This design was run with modified .lib files in place of the original ASAP7 PDK's. Gate delays, capacitances and power were changed (see the excerpt below), so these are not the results of the original ASAP7. The PDK's .lef, .gds and wire RC files are unchanged.

`config.mk`:
```
export PLATFORM = asap7
export DESIGN_NAME = vai_mmio_initiator
export DESIGN_NICKNAME = d
export VERILOG_FILES = /design/src/rtl/vai_mmio_initiator.sv
export SDC_FILE = /design/constraint.sdc
export NUM_CORES = 1
export LEC_CHECK = 0
export BC_NLDM_LIB_FILES = /design/modified/asap7sc7p5t_AO_RVT_FF_nldm_211120.lib /design/modified/asap7sc7p5t_INVBUF_RVT_FF_nldm_220122.lib /design/modified/asap7sc7p5t_OA_RVT_FF_nldm_211120.lib /design/modified/asap7sc7p5t_SIMPLE_RVT_FF_nldm_211120.lib /design/modified/asap7sc7p5t_SEQ_RVT_FF_nldm_220123.lib
export CAP_MARGIN = 20
export CORE_ASPECT_RATIO = 0.6
export CORE_MARGIN = 2.5
export CORE_UTILIZATION = 55
export CORNER = BC
export DETAILED_ROUTE_END_ITERATION = 6
export DONT_BUFFER_PORTS = 1
export PLACE_DENSITY = 0.81
export SETUP_SLACK_MARGIN = 10.0
export SYNTH_ARGS = -nofsm -noshare
export SYNTH_HDL_FRONTEND = slang
export SYNTH_SLANG_ARGS = --single-unit
```
`constraint.sdc`:
```
# times in ps, capacitances in fF
create_clock -name clk -period 230 [get_ports clk]
set_input_delay 23 -clock clk [delete_from_list [all_inputs] [get_ports clk]]
set_output_delay 23 -clock clk [all_outputs]
set_load 2 [all_outputs]
```
`src/rtl/vai_mmio_initiator.sv`:
```
`default_nettype none
// ============================================================================
// Module   : vai_mmio_initiator
// Purpose  : cmd/rsp -> CCI-P c0 MMIO requester with c2 tid matching, read
//            timeout and stray-response counting. VAI_MMIO_INIT_LATMAX_EN
//            enables max matched-read latency tracking on lat_max_o.
// Revision : 1.0  initial release
// ============================================================================
module vai_mmio_initiator #(
    parameter int TID_WIDTH      = 9,
    parameter int ADDR_WIDTH     = 16,
    parameter int TIMEOUT_CYCLES = 1024,
    parameter int WR_SETTLE      = 4
) (
    input  logic                  clk,
    input  logic                  reset,
    input  logic                  cmd_valid_i,
    output logic                  cmd_ready_o,
    input  logic                  cmd_write_i,
    input  logic [ADDR_WIDTH-1:0] cmd_addr_i,
    input  logic [63:0]           cmd_wdata_i,
    output logic                  rsp_valid_o,
    output logic [63:0]           rsp_data_o,
    output logic                  rsp_timeout_o,
    output logic                  rsp_err_o,
    output logic                  mmio_wr_valid_o,
    output logic                  mmio_rd_valid_o,
    output logic [ADDR_WIDTH-1:0] mmio_addr_o,
    output logic [1:0]            mmio_length_o,
    output logic [TID_WIDTH-1:0]  mmio_tid_o,
    output logic [63:0]           mmio_data_o,
    input  logic                  c2_rd_valid_i,
    input  logic [TID_WIDTH-1:0]  c2_tid_i,
    input  logic [63:0]           c2_data_i,
    output logic [15:0]           stray_cnt_o,
    output logic [15:0]           lat_max_o
);

    localparam int TMR_W = $clog2(TIMEOUT_CYCLES + 1);
    localparam int SET_W = (WR_SETTLE > 1) ? $clog2(WR_SETTLE) : 1;
    localparam logic [TMR_W-1:0] TMR_LAST = TMR_W'(TIMEOUT_CYCLES);
    localparam logic [TMR_W-1:0] TMR_ONE  = TMR_W'(1);
    localparam logic [SET_W-1:0] SET_LAST = SET_W'(WR_SETTLE - 1);
    localparam logic [SET_W-1:0] SET_ONE  = SET_W'(1);

    typedef enum logic [1:0] {
        ST_IDLE   = 2'd0,
        ST_ISSUE  = 2'd1,
        ST_SETTLE = 2'd2,
        ST_WAIT   = 2'd3
    } state_t;

    state_t                state_q, state_d;
    logic [TID_WIDTH-1:0]  tid_q, tid_d;
    logic [TMR_W-1:0]      timer_q, timer_d;
    logic [SET_W-1:0]      settle_q, settle_d;
    logic                  write_q, write_d;
    logic [ADDR_WIDTH-1:0] addr_q, addr_d;
    logic [63:0]           wdata_q, wdata_d;
    logic                  rsp_valid_q, rsp_valid_d;
    logic [63:0]           rsp_data_q, rsp_data_d;
    logic                  rsp_timeout_q, rsp_timeout_d;
    logic                  rsp_err_q, rsp_err_d;
    logic [15:0]           stray_q, stray_d;

    logic w_cmd_ready;
    logic w_issue;
    logic w_match;
    logic w_stray;

    // The completion pulse lands while the FSM is already back in IDLE, so
    // it must also hold off the next command for that cycle.
    assign w_cmd_ready = (state_q == ST_IDLE) && !rsp_valid_q;
    assign w_issue     = (state_q == ST_ISSUE);
    assign w_match     = c2_rd_valid_i && (state_q == ST_WAIT) && (c2_tid_i == tid_q);
    assign w_stray     = c2_rd_valid_i && !w_match;

    always_comb begin
        state_d       = state_q;
        tid_d         = tid_q;
        timer_d       = timer_q;
        settle_d      = settle_q;
        write_d       = write_q;
        addr_d        = addr_q;
        wdata_d       = wdata_q;
        rsp_valid_d   = 1'b0;
        rsp_data_d    = 64'd0;
        rsp_timeout_d = 1'b0;
        rsp_err_d     = 1'b0;
        stray_d       = stray_q;

        if (w_stray && (stray_q != 16'hFFFF)) begin
            stray_d = stray_q + 16'd1;
        end

        case (state_q)
            ST_IDLE: begin
                if (cmd_valid_i && w_cmd_ready) begin
                    if (cmd_addr_i[0]) begin
                        rsp_valid_d = 1'b1;
                        rsp_err_d   = 1'b1;
                    end else begin
                        write_d = cmd_write_i;
                        addr_d  = cmd_addr_i;
                        wdata_d = cmd_wdata_i;
                        state_d = ST_ISSUE;
                    end
                end
            end
            ST_ISSUE: begin
                if (write_q) begin
                    settle_d = '0;
                    state_d  = ST_SETTLE;
                end else begin
                    timer_d = TMR_ONE;
                    state_d = ST_WAIT;
                end
            end
            ST_SETTLE: begin
                if (settle_q == SET_LAST) begin
                    rsp_valid_d = 1'b1;
                    state_d     = ST_IDLE;
                end else begin
                    settle_d = settle_q + SET_ONE;
                end
            end
            ST_WAIT: begin
                // A match on the expiry cycle is still a good completion.
                if (w_match) begin
                    rsp_valid_d = 1'b1;
                    rsp_data_d  = c2_data_i;
                    tid_d       = tid_q + TID_WIDTH'(1);
                    timer_d     = '0;
                    state_d     = ST_IDLE;
                end else if (timer_q == TMR_LAST) begin
                    rsp_valid_d   = 1'b1;
                    rsp_timeout_d = 1'b1;
                    rsp_data_d    = 64'hFFFF_FFFF_FFFF_FFFF;
                    tid_d         = tid_q + TID_WIDTH'(1);
                    timer_d       = '0;
                    state_d       = ST_IDLE;
                end else begin
                    timer_d = timer_q + TMR_ONE;
                end
            end
            default: state_d = ST_IDLE;
        endcase
    end

    always_ff @(posedge clk) begin
        if (reset) begin
            state_q       <= ST_IDLE;
            tid_q         <= '0;
            timer_q       <= '0;
            settle_q      <= '0;
            write_q       <= 1'b0;
            addr_q        <= '0;
            wdata_q       <= 64'd0;
            rsp_valid_q   <= 1'b0;
            rsp_data_q    <= 64'd0;
            rsp_timeout_q <= 1'b0;
            rsp_err_q     <= 1'b0;
            stray_q       <= 16'd0;
        end else begin
            state_q       <= state_d;
            tid_q         <= tid_d;
            timer_q       <= timer_d;
            settle_q      <= settle_d;
            write_q       <= write_d;
            addr_q        <= addr_d;
            wdata_q       <= wdata_d;
            rsp_valid_q   <= rsp_valid_d;
            rsp_data_q    <= rsp_data_d;
            rsp_timeout_q <= rsp_timeout_d;
            rsp_err_q     <= rsp_err_d;
            stray_q       <= stray_d;
        end
    end

`ifdef VAI_MMIO_INIT_LATMAX_EN
    logic [15:0] lat_max_q;
    logic [31:0] w_lat32;
    logic [15:0] w_lat16;

    // timer_q equals cycles elapsed since the issue cycle while waiting.
    assign w_lat32 = 32'(timer_q);
    assign w_lat16 = (w_lat32 > 32'h0000_FFFF) ? 16'hFFFF : w_lat32[15:0];

    always_ff @(posedge clk) begin
        if (reset) begin
            lat_max_q <= 16'd0;
        end else if (w_match && (w_lat16 > lat_max_q)) begin
            lat_max_q <= w_lat16;
        end
    end

    assign lat_max_o = lat_max_q;
`else
    assign lat_max_o = 16'd0;
`endif

    assign cmd_ready_o     = w_cmd_ready;
    assign rsp_valid_o     = rsp_valid_q;
    assign rsp_data_o      = rsp_data_q;
    assign rsp_timeout_o   = rsp_timeout_q;
    assign rsp_err_o       = rsp_err_q;
    assign mmio_wr_valid_o = w_issue && write_q;
    assign mmio_rd_valid_o = w_issue && !write_q;
    assign mmio_addr_o     = w_issue ? addr_q : '0;
    assign mmio_length_o   = 2'b01;
    assign mmio_tid_o      = (w_issue && !write_q) ? tid_q : '0;
    assign mmio_data_o     = (w_issue && write_q) ? wdata_q : 64'd0;
    assign stray_cnt_o     = stray_q;

endmodule
`default_nettype wire

```
`asap7_excerpts/config.mk`:
```
# Some lines of asap7/config.mk
# A value set with ?= is a default, which the design's own settings replace.
export DONT_USE_CELLS          = *x1p*_ASAP7* *xp*_ASAP7*
export DONT_USE_CELLS          += SDF* ICG*
export IO_PLACER_H             ?= M4
export IO_PLACER_V             ?= M5
export PLACE_DENSITY ?= 0.60
export MIN_ROUTING_LAYER       ?= M2
export MIN_CLK_ROUTING_LAYER   ?= M4
export MAX_ROUTING_LAYER       ?= M7
```
`asap7_excerpts/tech.lef`:
```
# Some lines of asap7/lef/asap7_tech_1x_201209.lef
LAYER M2
  TYPE ROUTING ;
  DIRECTION HORIZONTAL ;
  WIDTH 0.018 ;
  PITCH 0.045 0.036 ;
END M2
LAYER M3
  TYPE ROUTING ;
  DIRECTION VERTICAL ;
  PITCH 0.036 ;
  WIDTH 0.018 ;
END M3
LAYER M4
  TYPE ROUTING ;
  DIRECTION HORIZONTAL ;
  PITCH 0.048 ;
  WIDTH 0.024 ;
END M4
LAYER M5
  TYPE ROUTING ;
  DIRECTION VERTICAL ;
  PITCH 0.048 ;
  WIDTH 0.024 ;
END M5
LAYER M6
  TYPE ROUTING ;
  DIRECTION HORIZONTAL ;
  PITCH 0.064 ;
  WIDTH 0.032 ;
END M6
LAYER M7
  TYPE ROUTING ;
  DIRECTION VERTICAL ;
  PITCH 0.064 ;
  WIDTH 0.032 ;
  TYPE ROUTING ;
  DIRECTION VERTICAL ;
END M7
# Some lines of asap7/lef/asap7sc7p5t_28_R_1x_220121a.lef
SITE asap7sc7p5t
  CLASS CORE ;
  SIZE 0.054 BY 0.270 ;
END asap7sc7p5t
```
`asap7_excerpts/setRC.tcl`:
```
# Some lines of asap7/setRC.tcl
# Resistance in kohm and capacitance in fF, per um of wire. Final timing uses extracted values instead.
set_layer_rc -layer M2 -resistance 4.62311E-02 -capacitance 1.84542E-01
set_layer_rc -layer M3 -resistance 3.63251E-02 -capacitance 1.53955E-01
set_layer_rc -layer M4 -resistance 2.03083E-02 -capacitance 1.89434E-01
set_layer_rc -layer M5 -resistance 1.93005E-02 -capacitance 1.71593E-01
set_layer_rc -layer M6 -resistance 1.18619E-02 -capacitance 1.76146E-01
set_layer_rc -layer M7 -resistance 1.25311E-02 -capacitance 1.47030E-01
set_wire_rc -signal -resistance 3.23151E-02 -capacitance 1.73323E-01
set_wire_rc -clock -resistance 5.13971E-02 -capacitance 1.44549E-01
```
`asap7_excerpts/modified/cells.lib`:
```
/* modified .lib: these are not the original PDK's values */
/* Excerpt of the modified library that the flow read. Cells: for some kinds of gate, the type with
   the most total area after synthesis (run 1). It also covers part of the worst setup path after
   synthesis (run 1). Some of that path's arcs have their delay table, with only the index points
   near the path's slews and loads. Where several tables fit an arc's edges, the slowest sets its
   delay; tables that set no delay on this path are left out. The other tables are samples, cut to
   their first index points. All files have the units and conditions of the first. Everything else
   is left out. */
/* /design/modified/asap7sc7p5t_AO_RVT_FF_nldm_211120.lib (modified) */
library (asap7sc7p5t_AO_RVT_FF_nldm_211120) {
  delay_model : table_lookup;
  capacitive_load_unit (1,ff);
  leakage_power_unit : "1pW";
  time_unit : "1ps";
  voltage_unit : "1V";
  nom_voltage : 0.77;
  lu_table_template (delay_template_7x7_x1) {
    variable_1 : input_net_transition;
    variable_2 : total_output_net_capacitance;
  }
  cell (AO21x2_ASAP7_75t_R) {
    area : 0.10206;
    pin (Y) {
      direction : output;
      function : "(A1 * A2) + (B)";
      timing () {
        related_pin : "A1";
        timing_sense : positive_unate;
        timing_type : combinational;
        cell_fall (delay_template_7x7_x1) {
          index_1 ("10, 20");
          index_2 ("2.88, 5.76");
          values ( \
            "12.8125, 15.2892", \
            "14.6976, 17.1643" \
          );
        }
      }
    }
    pin (A1) {
      direction : input;
      capacitance : 0.830311;
    }
    pin (A2) {
      direction : input;
      capacitance : 0.851648;
    }
    pin (B) {
      direction : input;
      capacitance : 0.851987;
    }
  }
  cell (AOI21x1_ASAP7_75t_R) {
    area : 0.11664;
    leakage_power () {
      value : 109.07;
    }
    pin (Y) {
      direction : output;
      function : "(!A1 * !B) + (!A2 * !B)";
    }
    pin (A1) {
      direction : input;
      capacitance : 1.66132;
    }
    pin (A2) {
      direction : input;
      capacitance : 1.46029;
    }
    pin (B) {
      direction : input;
      capacitance : 1.66377;
    }
  }
}
/* /design/modified/asap7sc7p5t_INVBUF_RVT_FF_nldm_220122.lib (modified) */
library (asap7sc7p5t_INVBUF_RVT_FF_nldm_211120) {
  lu_table_template (delay_template_7x7_x1) {
    variable_1 : input_net_transition;
    variable_2 : total_output_net_capacitance;
  }
  cell (BUFx2_ASAP7_75t_R) {
    area : 0.0729;
    leakage_power () {
      value : 85.239;
    }
    pin (Y) {
      direction : output;
      function : "A";
    }
    pin (A) {
      direction : input;
      capacitance : 0.600124;
    }
  }
  cell (BUFx3_ASAP7_75t_R) {
    area : 0.08748;
    pin (Y) {
      direction : output;
      function : "A";
      timing () {
        related_pin : "A";
        timing_sense : positive_unate;
        timing_type : combinational;
        cell_fall (delay_template_7x7_x1) {
          index_1 ("5, 10");
          index_2 ("2.88, 5.76, 11.52, 23.04");
          values ( \
            "11.9936, 14.3568, 18.5308, 26.4271", \
            "13.3987, 15.756, 19.9317, 27.8399" \
          );
        }
      }
    }
    pin (A) {
      direction : input;
      capacitance : 0.721254;
    }
  }
  cell (INVx1_ASAP7_75t_R) {
    area : 0.04374;
    leakage_power () {
      value : 45.6627;
    }
    pin (Y) {
      direction : output;
      function : "!A";
      timing () {
        related_pin : "A";
        timing_sense : negative_unate;
        timing_type : combinational;
        cell_rise (delay_template_7x7_x1) {
          index_1 ("5, 10, 20");
          index_2 ("0.72, 1.44, 2.88");
          values ( \
            "3.1918, 4.40543, 6.78193", \
            "4.1001, 5.43889, 7.80468", \
            "5.38553, 7.16385, 9.96607" \
          );
        }
      }
    }
    pin (A) {
      direction : input;
      capacitance : 0.793111;
    }
  }
}
/* /design/modified/asap7sc7p5t_OA_RVT_FF_nldm_211120.lib (modified) */
library (asap7sc7p5t_OA_RVT_FF_nldm_211120) {
  lu_table_template (delay_template_7x7_x1) {
    variable_1 : input_net_transition;
    variable_2 : total_output_net_capacitance;
  }
  power_lut_template (power_template_7x7_x1) {
    variable_1 : input_transition_time;
    variable_2 : total_output_net_capacitance;
  }
  cell (OA211x2_ASAP7_75t_R) {
    area : 0.11664;
    leakage_power () {
      value : 99.9817;
    }
    pin (Y) {
      direction : output;
      function : "(A1 * B * C) + (A2 * B * C)";
      internal_power () {
        related_pin : "C";
        when : "(!A1 * A2 * B)";
        rise_power (power_template_7x7_x1) {
          index_1 ("5, 10");
          index_2 ("1.44, 2.88");
          values ( \
            "0.292664, 0.300315", \
            "0.28995, 0.297342" \
          );
        }
      }
    }
    pin (A1) {
      direction : input;
      capacitance : 0.541166;
    }
    pin (A2) {
      direction : input;
      capacitance : 0.570419;
    }
    pin (B) {
      direction : input;
      capacitance : 0.437017;
    }
    pin (C) {
      direction : input;
      capacitance : 0.447261;
    }
  }
  cell (OA21x2_ASAP7_75t_R) {
    area : 0.10206;
    pin (Y) {
      direction : output;
      function : "(A1 * B) + (A2 * B)";
      timing () {
        related_pin : "B";
        timing_sense : positive_unate;
        timing_type : combinational;
        when : "(A1 * !A2)";
        cell_rise (delay_template_7x7_x1) {
          index_1 ("5, 10, 20");
          index_2 ("1.44, 2.88");
          values ( \
            "12.1654, 14.0786", \
            "12.854, 14.766", \
            "14.1987, 16.108" \
          );
        }
      }
    }
    pin (A1) {
      direction : input;
      capacitance : 0.618357;
    }
    pin (A2) {
      direction : input;
      capacitance : 0.64849;
    }
    pin (B) {
      direction : input;
      capacitance : 0.636321;
    }
  }
}
/* /design/modified/asap7sc7p5t_SIMPLE_RVT_FF_nldm_211120.lib (modified) */
library (asap7sc7p5t_SIMPLE_RVT_FF_nldm_250407) {
  lu_table_template (delay_template_7x7) {
    variable_1 : input_net_transition;
    variable_2 : total_output_net_capacitance;
  }
  power_lut_template (power_template_7x7) {
    variable_1 : input_transition_time;
    variable_2 : total_output_net_capacitance;
  }
  cell (AND3x1_ASAP7_75t_R) {
    area : 0.08748;
    cell_leakage_power : 83.827;
    leakage_power () {
      value : 83.827;
    }
    pin (Y) {
      direction : output;
      function : "(A * B * C)";
      timing () {
        related_pin : "A";
        timing_sense : positive_unate;
        timing_type : combinational;
        cell_rise (delay_template_7x7) {
          index_1 ("5, 10, 20");
          index_2 ("0.72, 1.44");
          values ( \
            "12.8275, 14.9123", \
            "13.8502, 15.9234", \
            "15.8773, 17.9614" \
          );
        }
      }
    }
    pin (A) {
      direction : input;
      capacitance : 0.646789;
    }
    pin (B) {
      direction : input;
      capacitance : 0.606323;
    }
    pin (C) {
      direction : input;
      capacitance : 0.638963;
    }
  }
  cell (NAND2x1_ASAP7_75t_R) {
    area : 0.08748;
    cell_leakage_power : 83.246;
    leakage_power () {
      value : 83.246;
    }
    pin (Y) {
      direction : output;
      function : "(!A) + (!B)";
      timing () {
        related_pin : "A";
        timing_sense : negative_unate;
        timing_type : combinational;
        cell_rise (delay_template_7x7) {
          index_1 ("5, 10, 20");
          index_2 ("0.72, 1.44");
          values ( \
            "7.52229, 9.46448", \
            "9.11216, 11.066", \
            "11.9255, 14.2502" \
          );
        }
      }
    }
    pin (A) {
      direction : input;
      capacitance : 1.42425;
    }
    pin (B) {
      direction : input;
      capacitance : 1.42633;
    }
  }
  cell (NOR2x1_ASAP7_75t_R) {
    area : 0.08748;
    cell_leakage_power : 60.5522;
    leakage_power () {
      value : 60.5522;
    }
    pin (Y) {
      direction : output;
      function : "(!A * !B)";
      internal_power () {
        related_pin : "B";
        rise_power (power_template_7x7) {
          index_1 ("5, 10, 20");
          index_2 ("0.72, 1.44");
          values ( \
            "0.629399, 0.643945", \
            "0.613227, 0.62529", \
            "0.61037, 0.61649" \
          );
        }
      }
    }
    pin (A) {
      direction : input;
      capacitance : 1.39448;
    }
    pin (B) {
      direction : input;
      capacitance : 1.41336;
    }
  }
  cell (NOR2x2_ASAP7_75t_R) {
    area : 0.1458;
    pin (Y) {
      direction : output;
      function : "(!A * !B)";
      timing () {
        related_pin : "B";
        timing_sense : negative_unate;
        timing_type : combinational;
        cell_rise (delay_template_7x7) {
          index_1 ("5, 10");
          index_2 ("5.76, 11.52");
          values ( \
            "10.4522, 17.0317", \
            "11.7956, 18.397" \
          );
        }
      }
    }
    pin (A) {
      direction : input;
      capacitance : 2.69864;
    }
    pin (B) {
      direction : input;
      capacitance : 2.85002;
    }
  }
  cell (OR3x1_ASAP7_75t_R) {
    area : 0.08748;
    cell_leakage_power : 118.675;
    leakage_power () {
      value : 118.675;
    }
    pin (Y) {
      direction : output;
      function : "(A) + (B) + (C)";
    }
    pin (A) {
      direction : input;
      capacitance : 0.673306;
    }
    pin (B) {
      direction : input;
      capacitance : 0.631583;
    }
    pin (C) {
      direction : input;
      capacitance : 0.665656;
    }
  }
  cell (OR4x1_ASAP7_75t_R) {
    area : 0.10206;
    pin (Y) {
      direction : output;
      function : "(A) + (B) + (C) + (D)";
      timing () {
        related_pin : "B";
        timing_sense : positive_unate;
        timing_type : combinational;
        cell_fall (delay_template_7x7) {
          index_1 ("5, 10, 20");
          index_2 ("0.72, 1.44");
          values ( \
            "23.2628, 26.0882", \
            "24.1921, 27.0101", \
            "26.2897, 29.1006" \
          );
        }
      }
    }
    pin (A) {
      direction : input;
      capacitance : 0.676638;
    }
    pin (B) {
      direction : input;
      capacitance : 0.632054;
    }
    pin (C) {
      direction : input;
      capacitance : 0.630704;
    }
    pin (D) {
      direction : input;
      capacitance : 0.649356;
    }
  }
  cell (TIEHIx1_ASAP7_75t_R) {
    area : 0.04374;
    cell_leakage_power : 1.4097;
    leakage_power () {
      value : 1.4097;
    }
    pin (H) {
      direction : output;
      function : "1";
    }
  }
  cell (XNOR2x2_ASAP7_75t_R) {
    area : 0.16038;
    pin (Y) {
      direction : output;
      function : "(A * B) + (!A * !B)";
      timing () {
        related_pin : "A";
        timing_sense : negative_unate;
        timing_type : combinational;
        when : "!B";
        cell_fall (delay_template_7x7) {
          index_1 ("20, 40");
          index_2 ("1.44, 2.88");
          values ( \
            "26.2571, 28.6429", \
            "29.2714, 31.6576" \
          );
        }
      }
    }
    pin (A) {
      direction : input;
      capacitance : 1.13635;
    }
    pin (B) {
      direction : input;
      capacitance : 1.06506;
    }
  }
  cell (XOR2x2_ASAP7_75t_R) {
    area : 0.16038;
    cell_leakage_power : 160.874;
    leakage_power () {
      value : 160.874;
    }
    pin (Y) {
      direction : output;
      function : "(A * !B) + (!A * B)";
    }
    pin (A) {
      direction : input;
      capacitance : 1.04562;
    }
    pin (B) {
      direction : input;
      capacitance : 1.13583;
    }
  }
}
/* /design/modified/asap7sc7p5t_SEQ_RVT_FF_nldm_220123.lib (modified) */
library (asap7sc7p5t_SEQ_RVT_FF_nldm_220123) {
  lu_table_template (delay_template_7x7) {
    variable_1 : input_net_transition;
    variable_2 : total_output_net_capacitance;
  }
  power_lut_template (passive_power_template_7x1) {
    variable_1 : input_transition_time;
  }
  cell (DFFHQNx1_ASAP7_75t_R) {
    area : 0.2916;
    leakage_power () {
      value : 137.135;
    }
    pin (QN) {
      direction : output;
      function : "IQN";
      timing () {
        related_pin : "CLK";
        timing_sense : non_unate;
        timing_type : rising_edge;
        cell_rise (delay_template_7x7) {
          index_1 ("5, 10");
          index_2 ("1.44, 2.88, 5.76");
          values ( \
            "33.3776, 38.2796, 46.4846", \
            "34.7574, 39.665, 47.8884" \
          );
        }
      }
    }
    pin (CLK) {
      direction : input;
      capacitance : 0.490689;
      internal_power () {
        when : "(!D * !QN)";
        fall_power (passive_power_template_7x1) {
          index_1 ("5, 10, 20");
          values ( \
            "0.810231, 0.803691, 0.79787" \
          );
        }
      }
    }
    pin (D) {
      direction : input;
      capacitance : 0.584069;
    }
    ff (IQN,IQNN) {
      clocked_on : "CLK";
      next_state : "!D";
    }
  }
}
```
(results with the modified .lib)
The excerpt's cells in the synthesized netlist (run 1)
{"cell": "DFFHQNx1", "n": 187, "total_area_um2": 54.529}
{"cell": "OA211x2", "n": 94, "total_area_um2": 10.964}
{"cell": "NOR2x1", "n": 94, "total_area_um2": 8.223}
{"cell": "NAND2x1", "n": 85, "total_area_um2": 7.436}
{"cell": "OA21x2", "n": 68, "total_area_um2": 6.940}
{"cell": "BUFx2", "n": 69, "total_area_um2": 5.030}
{"cell": "INVx1", "n": 99, "total_area_um2": 4.330}
{"cell": "OR3x1", "n": 22, "total_area_um2": 1.925}
{"cell": "XOR2x2", "n": 9, "total_area_um2": 1.443}
{"cell": "AND3x1", "n": 14, "total_area_um2": 1.225}
{"cell": "XNOR2x2", "n": 5, "total_area_um2": 0.802}
{"cell": "AOI21x1", "n": 6, "total_area_um2": 0.700}
{"cell": "BUFx3", "n": 8, "total_area_um2": 0.700}
{"cell": "OR4x1", "n": 5, "total_area_um2": 0.510}
{"cell": "AO21x2", "n": 2, "total_area_um2": 0.204}
{"cell": "NOR2x2", "n": 1, "total_area_um2": 0.146}
{"cell": "TIEHIx1", "n": 1, "total_area_um2": 0.044}
{"cell": "types not in the excerpt (19)", "n": 87, "total_area_um2": 10.323}
{"cell": "all cells", "n": 856, "total_area_um2": 115.474}

Cell delays on the worst setup path before layout (run 1)
Ideal clock, no wire load.
{"block": "synth_path_start", "path_type": "register to register", "launch_clk_at_ps": 0.0}
{"cell": "DFFHQNx1", "arc": "CLK->QN", "edges": "rise->rise", "in_slew_ps": 0.0, "output_load_fF": 5.09, "cell_delay_ps": 43.2, "t_out_ps": 43.2}
{"cell": "XNOR2x2", "arc": "A->Y", "edges": "rise->fall", "in_slew_ps": 34.4, "output_load_fF": 2.40, "cell_delay_ps": 30.0, "t_out_ps": 73.2}
{"cell": "OR3x1", "arc": "C->Y", "edges": "fall->fall", "in_slew_ps": 10.6, "output_load_fF": 0.63, "cell_delay_ps": 20.0, "t_out_ps": 93.2}
{"cell": "OR4x1", "arc": "B->Y", "edges": "fall->fall", "in_slew_ps": 8.0, "output_load_fF": 0.72, "cell_delay_ps": 23.8, "t_out_ps": 117.0}
{"cell": "BUFx3", "arc": "A->Y", "edges": "fall->fall", "in_slew_ps": 9.7, "output_load_fF": 6.61, "cell_delay_ps": 16.3, "t_out_ps": 133.3}
{"cell": "AO21x2", "arc": "A1->Y", "edges": "fall->fall", "in_slew_ps": 12.3, "output_load_fF": 4.19, "cell_delay_ps": 14.4, "t_out_ps": 147.7}
{"cell": "NOR2x2", "arc": "B->Y", "edges": "fall->rise", "in_slew_ps": 8.9, "output_load_fF": 10.86, "cell_delay_ps": 17.3, "t_out_ps": 165.1}
{"cell": "BUFx6f", "arc": "A->Y", "edges": "rise->rise", "in_slew_ps": 32.1, "output_load_fF": 6.36, "cell_delay_ps": 16.9, "t_out_ps": 182.0}
{"cell": "OA21x2", "arc": "B->Y", "edges": "rise->rise", "in_slew_ps": 9.1, "output_load_fF": 0.58, "cell_delay_ps": 11.6, "t_out_ps": 193.6}
{"block": "synth_capture", "arrival_ps": 193.6, "required_ps": 216.6, "path_slack_ps": 23.1}

(results with the modified .lib)
==> metrics.csv, run 1 <==
metric,value,unit
post-synthesis average cell area,0.135,um^2
first-pass GRT wire length,4770,um
Worst Path Arrival,274,ps
Bufs on Longest Clock Path,2,
Worst Setup End Kind,flip-flop,
post-synthesis compound-gate area fraction,0.203,
"Reg clk slew, reported paths",12,ps
Synth Warn #,1,
Non-Filler Instances,1370,
die height,16.2,um
Final Skew,4.13,ps
peak supply drop,9280,uV
Vias per Instance,7.36,
Slew Limit Headroom,0.724,
LEAKAGE,104,nW
synth-to-layout area growth,35.3,%
CTS tree,built,
Final period util,0.977,
Cells after Synth,856,
M4 global-route usage,0.0827,
most instantiated cells after synthesis,"DFFHQNx1 (187), INVx1 (99), NOR2x1 (94), OA211x2 (94), NAND2x1 (85)",
CP max stage delay,42,ps
GRT Overall Usage,0.0993,
post-DR wirelength/cell,3.00,um
H-tree Lvls,4,
drt total wl,4110,um
worst-skew pair later-pin latency,56,ps
Yosys top cell area share,0.472,
largest delay contributor family on the critical path,simple AND/OR/NAND/NOR gates,
Critical Path Source Type,flip-flop,
asr flop ratio synth,0,
final global-route overflow total,0,
CTS buffer count,17,
"Seq/Total Area, Yosys",0.472,
failing checks,negative hold slack,
clk sinks,187,
Fmax achieved,4450,MHz
M3 Use GR,0.163,
# DRC,0,
vias in the first global route,7677,
Seq cells post-synth,187,
XOR/XNOR share of the synthesized area,0.0255,
Final Util,0.777,
hold crit path type,input pin to flip-flop,
GR Layer Usage M2,0.201,
worst path cell trace,BUFx6f > OR2x6 > OR3x1 > OR4x1 > BUFx3 > BUFx10 > OA21x2 > BUFx2,
worst path bufs/invs,4,
count of input and output buffers,0,
width of the die,23.7,um
Mapped Area,115,um^2
Min Hold Slack,-17.7,ps
Routed Antenna Nets,0,
layout cell share with drive strength beyond 1,0.576,
post-synthesis adder-cell area fraction,0,
Iteration-0 DRC Markers,385,
FP Rows,40,
core region area,201,um^2
antenna cells,0,
Final Worst Setup Slack,5.19,ps
RSZ-0062 raised after global routing,yes,
run status,"complete, but fails checks",
top_reg_cell synth,DFFHQNx1,
most frequent cell after synthesis,DFFHQNx1,
Critical Path RT,279,ps
Top Usage Layer GRT,M2,
largest family of logic cells by synthesized area,compound AO/OA/AOI/OAI gates,
CP max-delay cell,DFFHQNx2,
"top cells by area, synth","DFFHQNx1 (47%), OA211x2 (9.5%), NOR2x1 (7.1%)",
worst reg2reg endpoint,rsp_data_o[9],
DP Worst Slack,25.9,ps
Netlist cell types,36,
fin crit period,225,ps
max_cap viols,0,
Worst Hold Path EP,wdata_q[7],
setup_tns,0,ps
R2R Setup Slk,5,ps
Layout fillers,676,
Final Slew Violations,0,
DP Area,114,um^2
HPWL after DPL,2360,um
simple-gate portion of the synthesized area,0.198,
DP Cell Count,894,
"Hold Vio Cnt, Final",81,
hold_sp,cmd_wdata_i[7],
pin count of the biggest net entering global routing,67,
Crit Path Max Fanout,64,
Nets,1435,
Final Setup Violations,0,
Ports,351,
Slew @ Worst Pin,88.4,ps
Cell Pwr Density,20300,nW/um^2
FF-to-FF path depth,8,
Starting Density,0.574,
Cells on Worst Hold Path,2,
crit path kind,flip-flop to flip-flop,
vias post-DR,10100,
drt pass-1 iters,4,
clock root cell,BUFx4,
Final Wtd Congestion,0.549,
Final Cell Area,156,um^2
die footprint,385,um^2
leading area contributor after synthesis,DFFHQNx1,
Reg-to-Reg Start,state_q[0],
## flip-flops by register name (all words and copies together) (netlist names)
register	cells
addr_q	15
rsp_data_o	64
rsp_err_o	1
rsp_timeout_o	1
rsp_valid_o	1
settle_q	2
state_q	2
stray_cnt_o	16
tid_q	9
timer_q	11
wdata_q	64
write_q	1
## how the worst max path moves through the flow
stage / startpoint / endpoint / slack [ps] / depth (start not counted)
after floorplan: tid_q[6] / rsp_data_o[23] / 23 / 8
after global placement: state_q[0] / rsp_data_o[53] / 29 / 7
after detailed placement: state_q[0] / rsp_data_o[21] / 26 / 7
after CTS: state_q[1] / mmio_data_o[37] / 10 / 5
after global routing: state_q[0] / mmio_data_o[44] / 2 / 5
final: state_q[0] / rsp_data_o[9] / 5 / 8
## stage by stage
stage | hold WS (ps) | power, mW
after global placement | 20.6 | 1.97
final | -17.7 | 3.17
after global routing | -20.7 | 3.22
after floorplan | 21.6 | 1.96
after CTS | -29.5 | 3.01
after detailed placement | 20.7 | 1.98
## placed cells by master, fill, tap and decap left out, types with 3 or more instances in the layout
cell / count
AND2x2: 10
AND3x1: 14
AND4x1: 9
AO21x1: 7
AOI21x1: 6
BUFx10: 19
BUFx12f: 7
BUFx2: 420
BUFx3: 30
BUFx6f: 12
DFFHQNx1: 186
INVx1: 98
INVx2: 3
INVx3: 4
INVx5: 4
NAND2x1: 84
NOR2x1: 58
NOR2x2: 37
OA211x2: 94
OA21x2: 68
OAI21x1: 20
OR2x2: 7
OR3x1: 21
OR4x1: 5
TIELOx1: 18
XNOR2x1: 4
XNOR2x2: 5
XOR2x2: 9
## cell families (layout without fill, tap and decap cells)
logic type | Yosys count | in the layout
AOI/OAI and AO/OA | 208 | 208
xor gates and xnor gates | 18 | 18
buffers and inverters | 187 | 604
DFF | 187 | 187
other | 2 | 19
and+or+nand+nor | 254 | 254
## what timing repair did
item | 4_1_cts | 5_1_grt
gates resized for setup | 37 | 48
setup buffers | 2 | 20
gates cloned | 0 | 5
endpoints found under the setup margin | 78 | 95
hold buffers | 187 | 230
pin swaps | 5 | 27
endpoints found under the hold margin | 161 | 146
## power breakdown
group | switching [mW] | internal, mW
sequential | 0.101 | 1.49
combinational | 0.273 | 0.336
clock | 0.483 | 0.480
total | 0.857 | 2.31
## worst register-to-register path, stage by stage (launching register included)
cell      delay (ps)
DFFHQNx2          42
BUFx6f            15
OR2x6             20
OR3x1             21
OR4x1             25
BUFx3             15
BUFx10            19
OA21x2            50
BUFx2             11
## layout make-up
type                    instances  area, um^2  share of cell area
flip-flops and latches        187        54.5               0.349
multi-input cells             480        51.5               0.329
repair buffers                473        38.1               0.244
inverters                      99        4.34              0.0278
clock buffers                  20        3.69              0.0236
well taps                      80        2.33              0.0149
clock inverters                12       0.991             0.00635
tie cells                      19       0.831             0.00532
## layer usage
layer / vias up / share of wire / wire length (um)
M3: 1145 / 0.43 / 1750
M5: 4 / 0.074 / 306
M6: 0 / 0 / 0
M7: - / 0 / 0
M4: 222 / 0.20 / 805
M2: 5118 / 0.30 / 1250
M1: 3597 / - / -
Note: power is estimated with default switching activity, not from simulation.
==> run 2: changes to the inputs <==
--- a/config.mk
+++ b/config.mk
@@ -13,8 +13,10 @@
 export CORNER = BC
 export DETAILED_ROUTE_END_ITERATION = 6
 export DONT_BUFFER_PORTS = 1
-export PLACE_DENSITY = 0.81
+export PLACE_DENSITY = 0.84
 export SETUP_SLACK_MARGIN = 10.0
+export SKIP_LAST_GASP = 1
+export SLEW_MARGIN = 40
 export SYNTH_ARGS = -nofsm -noshare
 export SYNTH_HDL_FRONTEND = slang
 export SYNTH_SLANG_ARGS = --single-unit
==> constraint.sdc (replaced) <==
# times in ps, capacitances in fF
create_clock -name clk -period 200 [get_ports clk]
set_input_delay 20 -clock clk [delete_from_list [all_inputs] [get_ports clk]]
set_output_delay 20 -clock clk [all_outputs]
set_load 2 [all_outputs]
(results with the modified .lib)
==> run 2 against run 1 <==
The run ends with negative hold slack, negative setup slack unresolved. Cell count rose by 4.5%. Sequential cell count did not move. Utilization up 4.8 points. Total power is 19% higher. Critical path depth is 2 lower. Worst setup slack got worse by 18 ps. Critical path type is now flip-flop to primary output.
==> metrics.csv, run 2 (synthesized netlist as in run 1, its figures left out) <==
metric,value,unit,change
layout cell share with drive strength beyond 1,0.629,,+0.0527
Critical Path Source Type,flip-flop,,
Worst Setup End Kind,primary output,,
worst reg2reg endpoint,wdata_q[18],,
core region area,201,um^2,unchanged
Nets,1497,,+4.3%
crit path kind,flip-flop to primary output,,
Iteration-0 DRC Markers,249,,-35%
Fmax achieved,4690,MHz,
Final Slew Violations,0,,unchanged
Clock Power Share,0.308,,+0.004
clk sinks,187,,unchanged
drt pass-1 iters,6,,+2
width of the die,23.7,um,unchanged
synth-to-layout area growth,43.6,%,
"commonest non-fill, non-tap cell in the layout",BUFx2,,
Critical Path RT,180,ps,-99 ps
Final Skew,4.03,ps,-0.107 ps
Cell Pwr Density,22800,nW/um^2,+12%
max_cap viols,0,,unchanged
# DRC,0,,unchanged
clock root cell,BUFx4,,
H-tree Lvls,4,,unchanged
P_sw,1.09,mW,+27%
Reg-to-Reg Start,state_q[1],,
Slew Limit Headroom,0.536,,-0.187
Bufs on Longest Clock Path,2,,unchanged
antenna cells,0,,unchanged
GRT Overall Usage,0.107,,+0.00794
first-pass GRT wire length,5110,um,+7.2%
vias in the first global route,8291,,+8.0%
hold_sp,cmd_wdata_i[53],,
final global-route overflow total,0,,unchanged
Final period util,1.07,,
Worst Path Arrival,193,ps,-81 ps
Cells on Worst Hold Path,2,,unchanged
worst-skew pair later-pin latency,56,ps,about the same
die height,16.2,um,unchanged
Layout fillers,619,,-8.4%
"Reg clk slew, reported paths",12,ps,about the same
CTS buffer count,17,,unchanged
count of input and output buffers,0,,unchanged
hold crit path type,input pin to flip-flop,,
combinational share of power,0.205,,+0.013
Final Setup Violations,172,,+172
R2R Setup Slk,-13,ps,-18 ps
Starting Density,0.574,,unchanged
Crit Path Max Fanout,7,,-89%
"Hold Vio Cnt, Final",102,,+26%
CTS tree,built,,
Min Hold Slack,-20.7,ps,-2.98 ps
pin count of the biggest net entering global routing,74,,+10%
HPWL after DPL,2460,um,+4.0%
Seq pwr share,0.488,,-0.016
Worst Hold Path EP,wdata_q[53],,
failing checks,"negative hold slack, negative setup slack",,
vias post-DR,10700,,+5.7%
peak supply drop,11400,uV,+23%
Slew @ Worst Pin,148,ps,+60.0 ps
fin crit period,213,ps,
RSZ-0062 raised after global routing,yes,,
most frequent cells in the layout,"BUFx2 (436), DFFHQNx1 (185), INVx1 (96)",,
Sw Share,0.288,,+0.0171
drt total wl,4400,um,+7.0%
Vias per Instance,7.45,,+1.1%
Final Wtd Congestion,0.554,,+0.89%
LEAKAGE,115,nW,+9.8%
run status,"complete, but fails checks",,
P_int,2.69,mW,+16%
FF-to-FF path depth,9,,+1
Final Worst Setup Slack,-13.0,ps,-18.2 ps
post-DR wirelength/cell,3.07,um,+2.3%
total power,3.78,mW,+19%
FP Rows,40,,unchanged
die footprint,385,um^2,unchanged
Ports,351,,unchanged
Routed Antenna Nets,0,,unchanged
run 2: critical path, stage by stage (launching register included):
cell	delay [ps]
DFFHQNx1	38
BUFx6f	13
INVx3	3
OR3x2	28
BUFx12f	15
BUFx12f	17
NOR2x1	12
run 2: routing by layer:
| layer | GRT usage | routed length, um | up-vias |
|---|---|---|---|
| M7 | 0 | 0 | - |
| M2 | 0.204 | 1230 | 5532 |
| M3 | 0.199 | 2050 | 1133 |
| M1 | - | - | 3725 |
| M5 | 0.0555 | 387 | 0 |
| M4 | 0.0728 | 730 | 273 |
| M6 | 0 | 0 | 0 |
run 2: repair_timing:
item / in CTS / in global routing
pin swaps: 8 / 16
endpoints found under the hold margin: 174 / 141
setup buffers: 15 / 23
hold buffers: 195 / 240
endpoints found under the setup margin: 116 / 252
cloned: 11 / 4
resized for setup: 74 / 79
run 2: worst max path at each step:
stage / startpoint / endpoint / slack (ps) / cells after the start
final: state_q[1] / mmio_data_o[15] / -13 / 6
after global routing: state_q[1] / wdata_q[61] / -20 / 8
after CTS: state_q[1] / mmio_data_o[24] / -11 / 6
after detailed placement: tid_q[6] / tid_q[5] / 6 / 7
after global placement: tid_q[6] / tid_q[5] / 7 / 7
after floorplan: tid_q[6] / rsp_data_o[23] / -1 / 8
run 2: final cells by class:
type,instances,area (um^2),area share
Sequential cell,187,54.6,0.329
Multi-Input combinational cell,482,54.0,0.326
Timing Repair Buffer,533,44.5,0.268
Inverter,99,4.42,0.0266
Clock buffer,18,3.44,0.0207
Tap cell,80,2.33,0.0141
Clock inverter,14,1.79,0.0108
Tie cell,19,0.831,0.00501
run 2: through the flow:
stage	utilization	setup TNS [ps]	std cells	worst slack (ps)	area, um^2
2_1_floorplan	-	-59.4	873	-0.991	116
3_3_place_gp	0.581	0	913	7.47	117
3_5_place_dp	0.581	0	913	5.68	117
4_1_cts	0.707	-611	1166	-10.8	142
5_1_grt	0.824	-2057	1432	-20.3	166
6_report	0.824	-1109	1432	-13.0	166
run 2: power groups by stage:
stage	Clock (mW)	Combinational [mW]	Sequential (mW)
after floorplan	0	0.411	1.85
after detailed placement	0	0.437	1.86
after global routing	1.20	0.795	1.84
after global placement	0	0.433	1.86
after CTS	1.14	0.581	1.82
final	1.16	0.773	1.84
==> run 3: changes to the inputs <==
--- a/config.mk
+++ b/config.mk
@@ -6,14 +6,14 @@
 export NUM_CORES = 1
 export LEC_CHECK = 0
 export BC_NLDM_LIB_FILES = /design/modified/asap7sc7p5t_AO_RVT_FF_nldm_211120.lib /design/modified/asap7sc7p5t_INVBUF_RVT_FF_nldm_220122.lib /design/modified/asap7sc7p5t_OA_RVT_FF_nldm_211120.lib /design/modified/asap7sc7p5t_SIMPLE_RVT_FF_nldm_211120.lib /design/modified/asap7sc7p5t_SEQ_RVT_FF_nldm_220123.lib
+export BUFFER_PORTS_ARGS = -buffer_cell BUFx2_ASAP7_75t_R
 export CAP_MARGIN = 20
 export CORE_ASPECT_RATIO = 0.6
 export CORE_MARGIN = 2.5
-export CORE_UTILIZATION = 55
+export CORE_UTILIZATION = 46
 export CORNER = BC
 export DETAILED_ROUTE_END_ITERATION = 6
-export DONT_BUFFER_PORTS = 1
-export PLACE_DENSITY = 0.84
+export PLACE_DENSITY = 0.87
 export SETUP_SLACK_MARGIN = 10.0
 export SKIP_LAST_GASP = 1
 export SLEW_MARGIN = 40
==> constraint.sdc (replaced) <==
# times in ps, capacitances in fF
create_clock -name clk -period 200 [get_ports clk]
set_input_delay 40 -clock clk [delete_from_list [all_inputs] [get_ports clk]]
set_output_delay 40 -clock clk [all_outputs]
set_load 2 [all_outputs]
(results with the modified .lib)
==> run 3 against run 2 <==
The flow finishes with violations (negative setup slack). Utilization decreased by 7.4 points. Clock skew increased by 2.4 ps. Global-route usage decreased by 0.40 points. Worst hold slack improved by 23 ps. Wire length increased by 1.9%. Largest power group unchanged. Worst setup slack got worse by 31 ps. Combinational power increased by 8.9%.
==> metrics.csv, run 3 (synthesized netlist as in run 1, its figures left out) <==
metric,value,unit,change
worst reg2reg endpoint,tid_q[1],,
layout cell share with drive strength beyond 1,0.656,,+0.0274
FP Rows,44,,+10%
pin count of the biggest net entering global routing,63,,-15%
CTS tree,built,,
first-pass GRT wire length,5680,um,+11%
hold_sp,c2_data_i[15],,
Nets,1596,,+6.6%
vias post-DR,10800,,+1.5%
CP max-delay cell,DFFHQNx1,,
post-DR wirelength/cell,2.91,um,-5.2%
Reg-to-Reg Start,tid_q[5],,
clock root cell,BUFx4,,
FF-to-FF path depth,9,,unchanged
R2R Setup Slk,-11,ps,+2 ps
vias in the first global route,9493,,+14%
"Reg clk slew, reported paths",14,ps,+2 ps
Min Hold Slack,1.84,ps,+22.5 ps
Crit Path Max Fanout,5,,-2
hold crit path type,input pin to flip-flop,,
Cells on Worst Hold Path,3,,+1
Slew @ Worst Pin,73.1,ps,-75.2 ps
setup_tns,-3354,ps,-2245 ps
Final Skew,6.47,ps,+2.44 ps
GR Layer Usage M2,0.197,,-0.00709
Fmax achieved,4090,MHz,-13%
crit path kind,flip-flop to primary output,,
DP Cell Count,1256,,+38%
clk sinks,187,,unchanged
most frequent cells in the layout,"BUFx2 (395), DFFHQNx1 (185), BUFx3 (112)",,
GRT Overall Usage,0.103,,-0.00404
Critical Path RT,160,ps,-20 ps
CP max stage delay,38,ps,about the same
Slew Limit Headroom,0.772,,+0.235
synth-to-layout area growth,57.6,%,
Vias per Instance,7.03,,-5.6%
Worst Setup End Kind,primary output,,
Final Setup Violations,166,,-3.5%
DP Worst Slack,-7.74,ps,-13.4 ps
Final Util,0.750,,-0.0739
Ports,351,,unchanged
Final Wtd Congestion,0.552,,-0.31%
worst-skew pair later-pin latency,59,ps,+2 ps
die height,17.3,um,+6.5%
Final period util,1.22,,+0.157
drt pass-1 iters,4,,-2
failing checks,negative setup slack,,
"Hold Vio Cnt, Final",0,,-100%
Layout fillers,879,,+42%
CTS buffer count,17,,unchanged
Routed Antenna Nets,0,,unchanged
drt total wl,4480,um,+1.9%
final global-route overflow total,0,,unchanged
count of input and output buffers,331,,+331
# DRC,0,,unchanged
H-tree Lvls,4,,unchanged
Iteration-0 DRC Markers,293,,+18%
Critical Path Source Type,flip-flop,,
M3 Use GR,0.197,,-0.00202
fin crit period,245,ps,+31.5 ps
Non-Filler Instances,1539,,+7.5%
width of the die,25.5,um,+7.4%
"commonest non-fill, non-tap cell in the layout",BUFx2,,
Worst Path Arrival,205,ps,+11 ps
Worst Hold Path EP,rsp_data_o[15],,
Final Worst Setup Slack,-44.5,ps,-31.5 ps
max_cap viols,0,,unchanged
Cell Pwr Density,21100,nW/um^2,-7.4%
Final Slew Violations,0,,unchanged
HPWL after DPL,2690,um,+9.4%
M4 global-route usage,0.0669,,-0.00590
run status,"complete, but fails checks",,
Top Usage Layer GRT,M2,,
worst path cell trace,BUFx6f > INVx3 > OR3x2 > BUFx3 > BUFx6f > BUFx16f > NOR2x1 > BUFx3,,
peak supply drop,10800,uV,-5.2%
Starting Density,0.476,,-0.0977
LEAKAGE,143,nW,+25%
core region area,242,um^2,+21%
Bufs on Longest Clock Path,2,,unchanged
die footprint,440,um^2,+14%
RSZ-0062 raised after global routing,yes,,
antenna cells,0,,unchanged
## run 3: what timing repair did
action                                 4_1_cts  5_1_grt
endpoints found under the hold margin      146        7
pin swaps                                    9       29
cloned                                      12       29
setup buffers                               20       37
setup endpoints to repair                  113      245
gates resized for setup                    195      151
hold buffers                               147        7
## run 3: worst max path at each step
stage / from / slack, ps / end
3_3_place_gp: c2_tid_i[3] / -7 / tid_q[5]
5_1_grt: state_q[1] / -54 / mmio_data_o[20]
3_5_place_dp: c2_tid_i[3] / -8 / tid_q[5]
4_1_cts: state_q[1] / -43 / mmio_data_o[33]
2_1_floorplan: tid_q[6] / -1 / rsp_data_o[23]
6_report: state_q[1] / -45 / mmio_data_o[20]
## run 3: area by class of cell
type / instances / area, um^2 / share of cell area
multi-input combinational: 484 / 55.0 / 0.302
clock inverter: 11 / 0.933 / 0.00513
timing repair buffer: 630 / 59.8 / 0.328
sequential: 187 / 54.6 / 0.300
inverter: 99 / 4.40 / 0.0242
clock buffer: 21 / 3.97 / 0.0218
tie: 19 / 0.831 / 0.00457
tap: 88 / 2.57 / 0.0141
## run 3: power by group
group	leakage, nW	internal, mW	switching, mW
Sequential	28.0	1.72	0.127
Clock	4.59	0.589	0.558
Combinational	110	0.481	0.361
## run 3: per-layer routing
metal / up-vias / wire length (um)
M4: 244 / 734
M2: 5660 / 1370
M3: 992 / 2090
M5: 0 / 288
M7: - / 0
M6: 0 / 0
M1: 3927 / -
## run 3: per-stage QoR
step,total power [mW],cell area [um^2]
3_3_place_gp,2.38,142
4_1_cts,3.64,168
2_1_floorplan,2.26,116
6_report,3.84,182
3_5_place_dp,2.39,142
5_1_grt,3.90,182
## run 3: worst max-delay path, delay by kind of cell, from the launching register on
kind                   cells  cell delay (ps)
DFF                        1               38
and+or+nand+nor            2               36
buffers and inverters      6               70
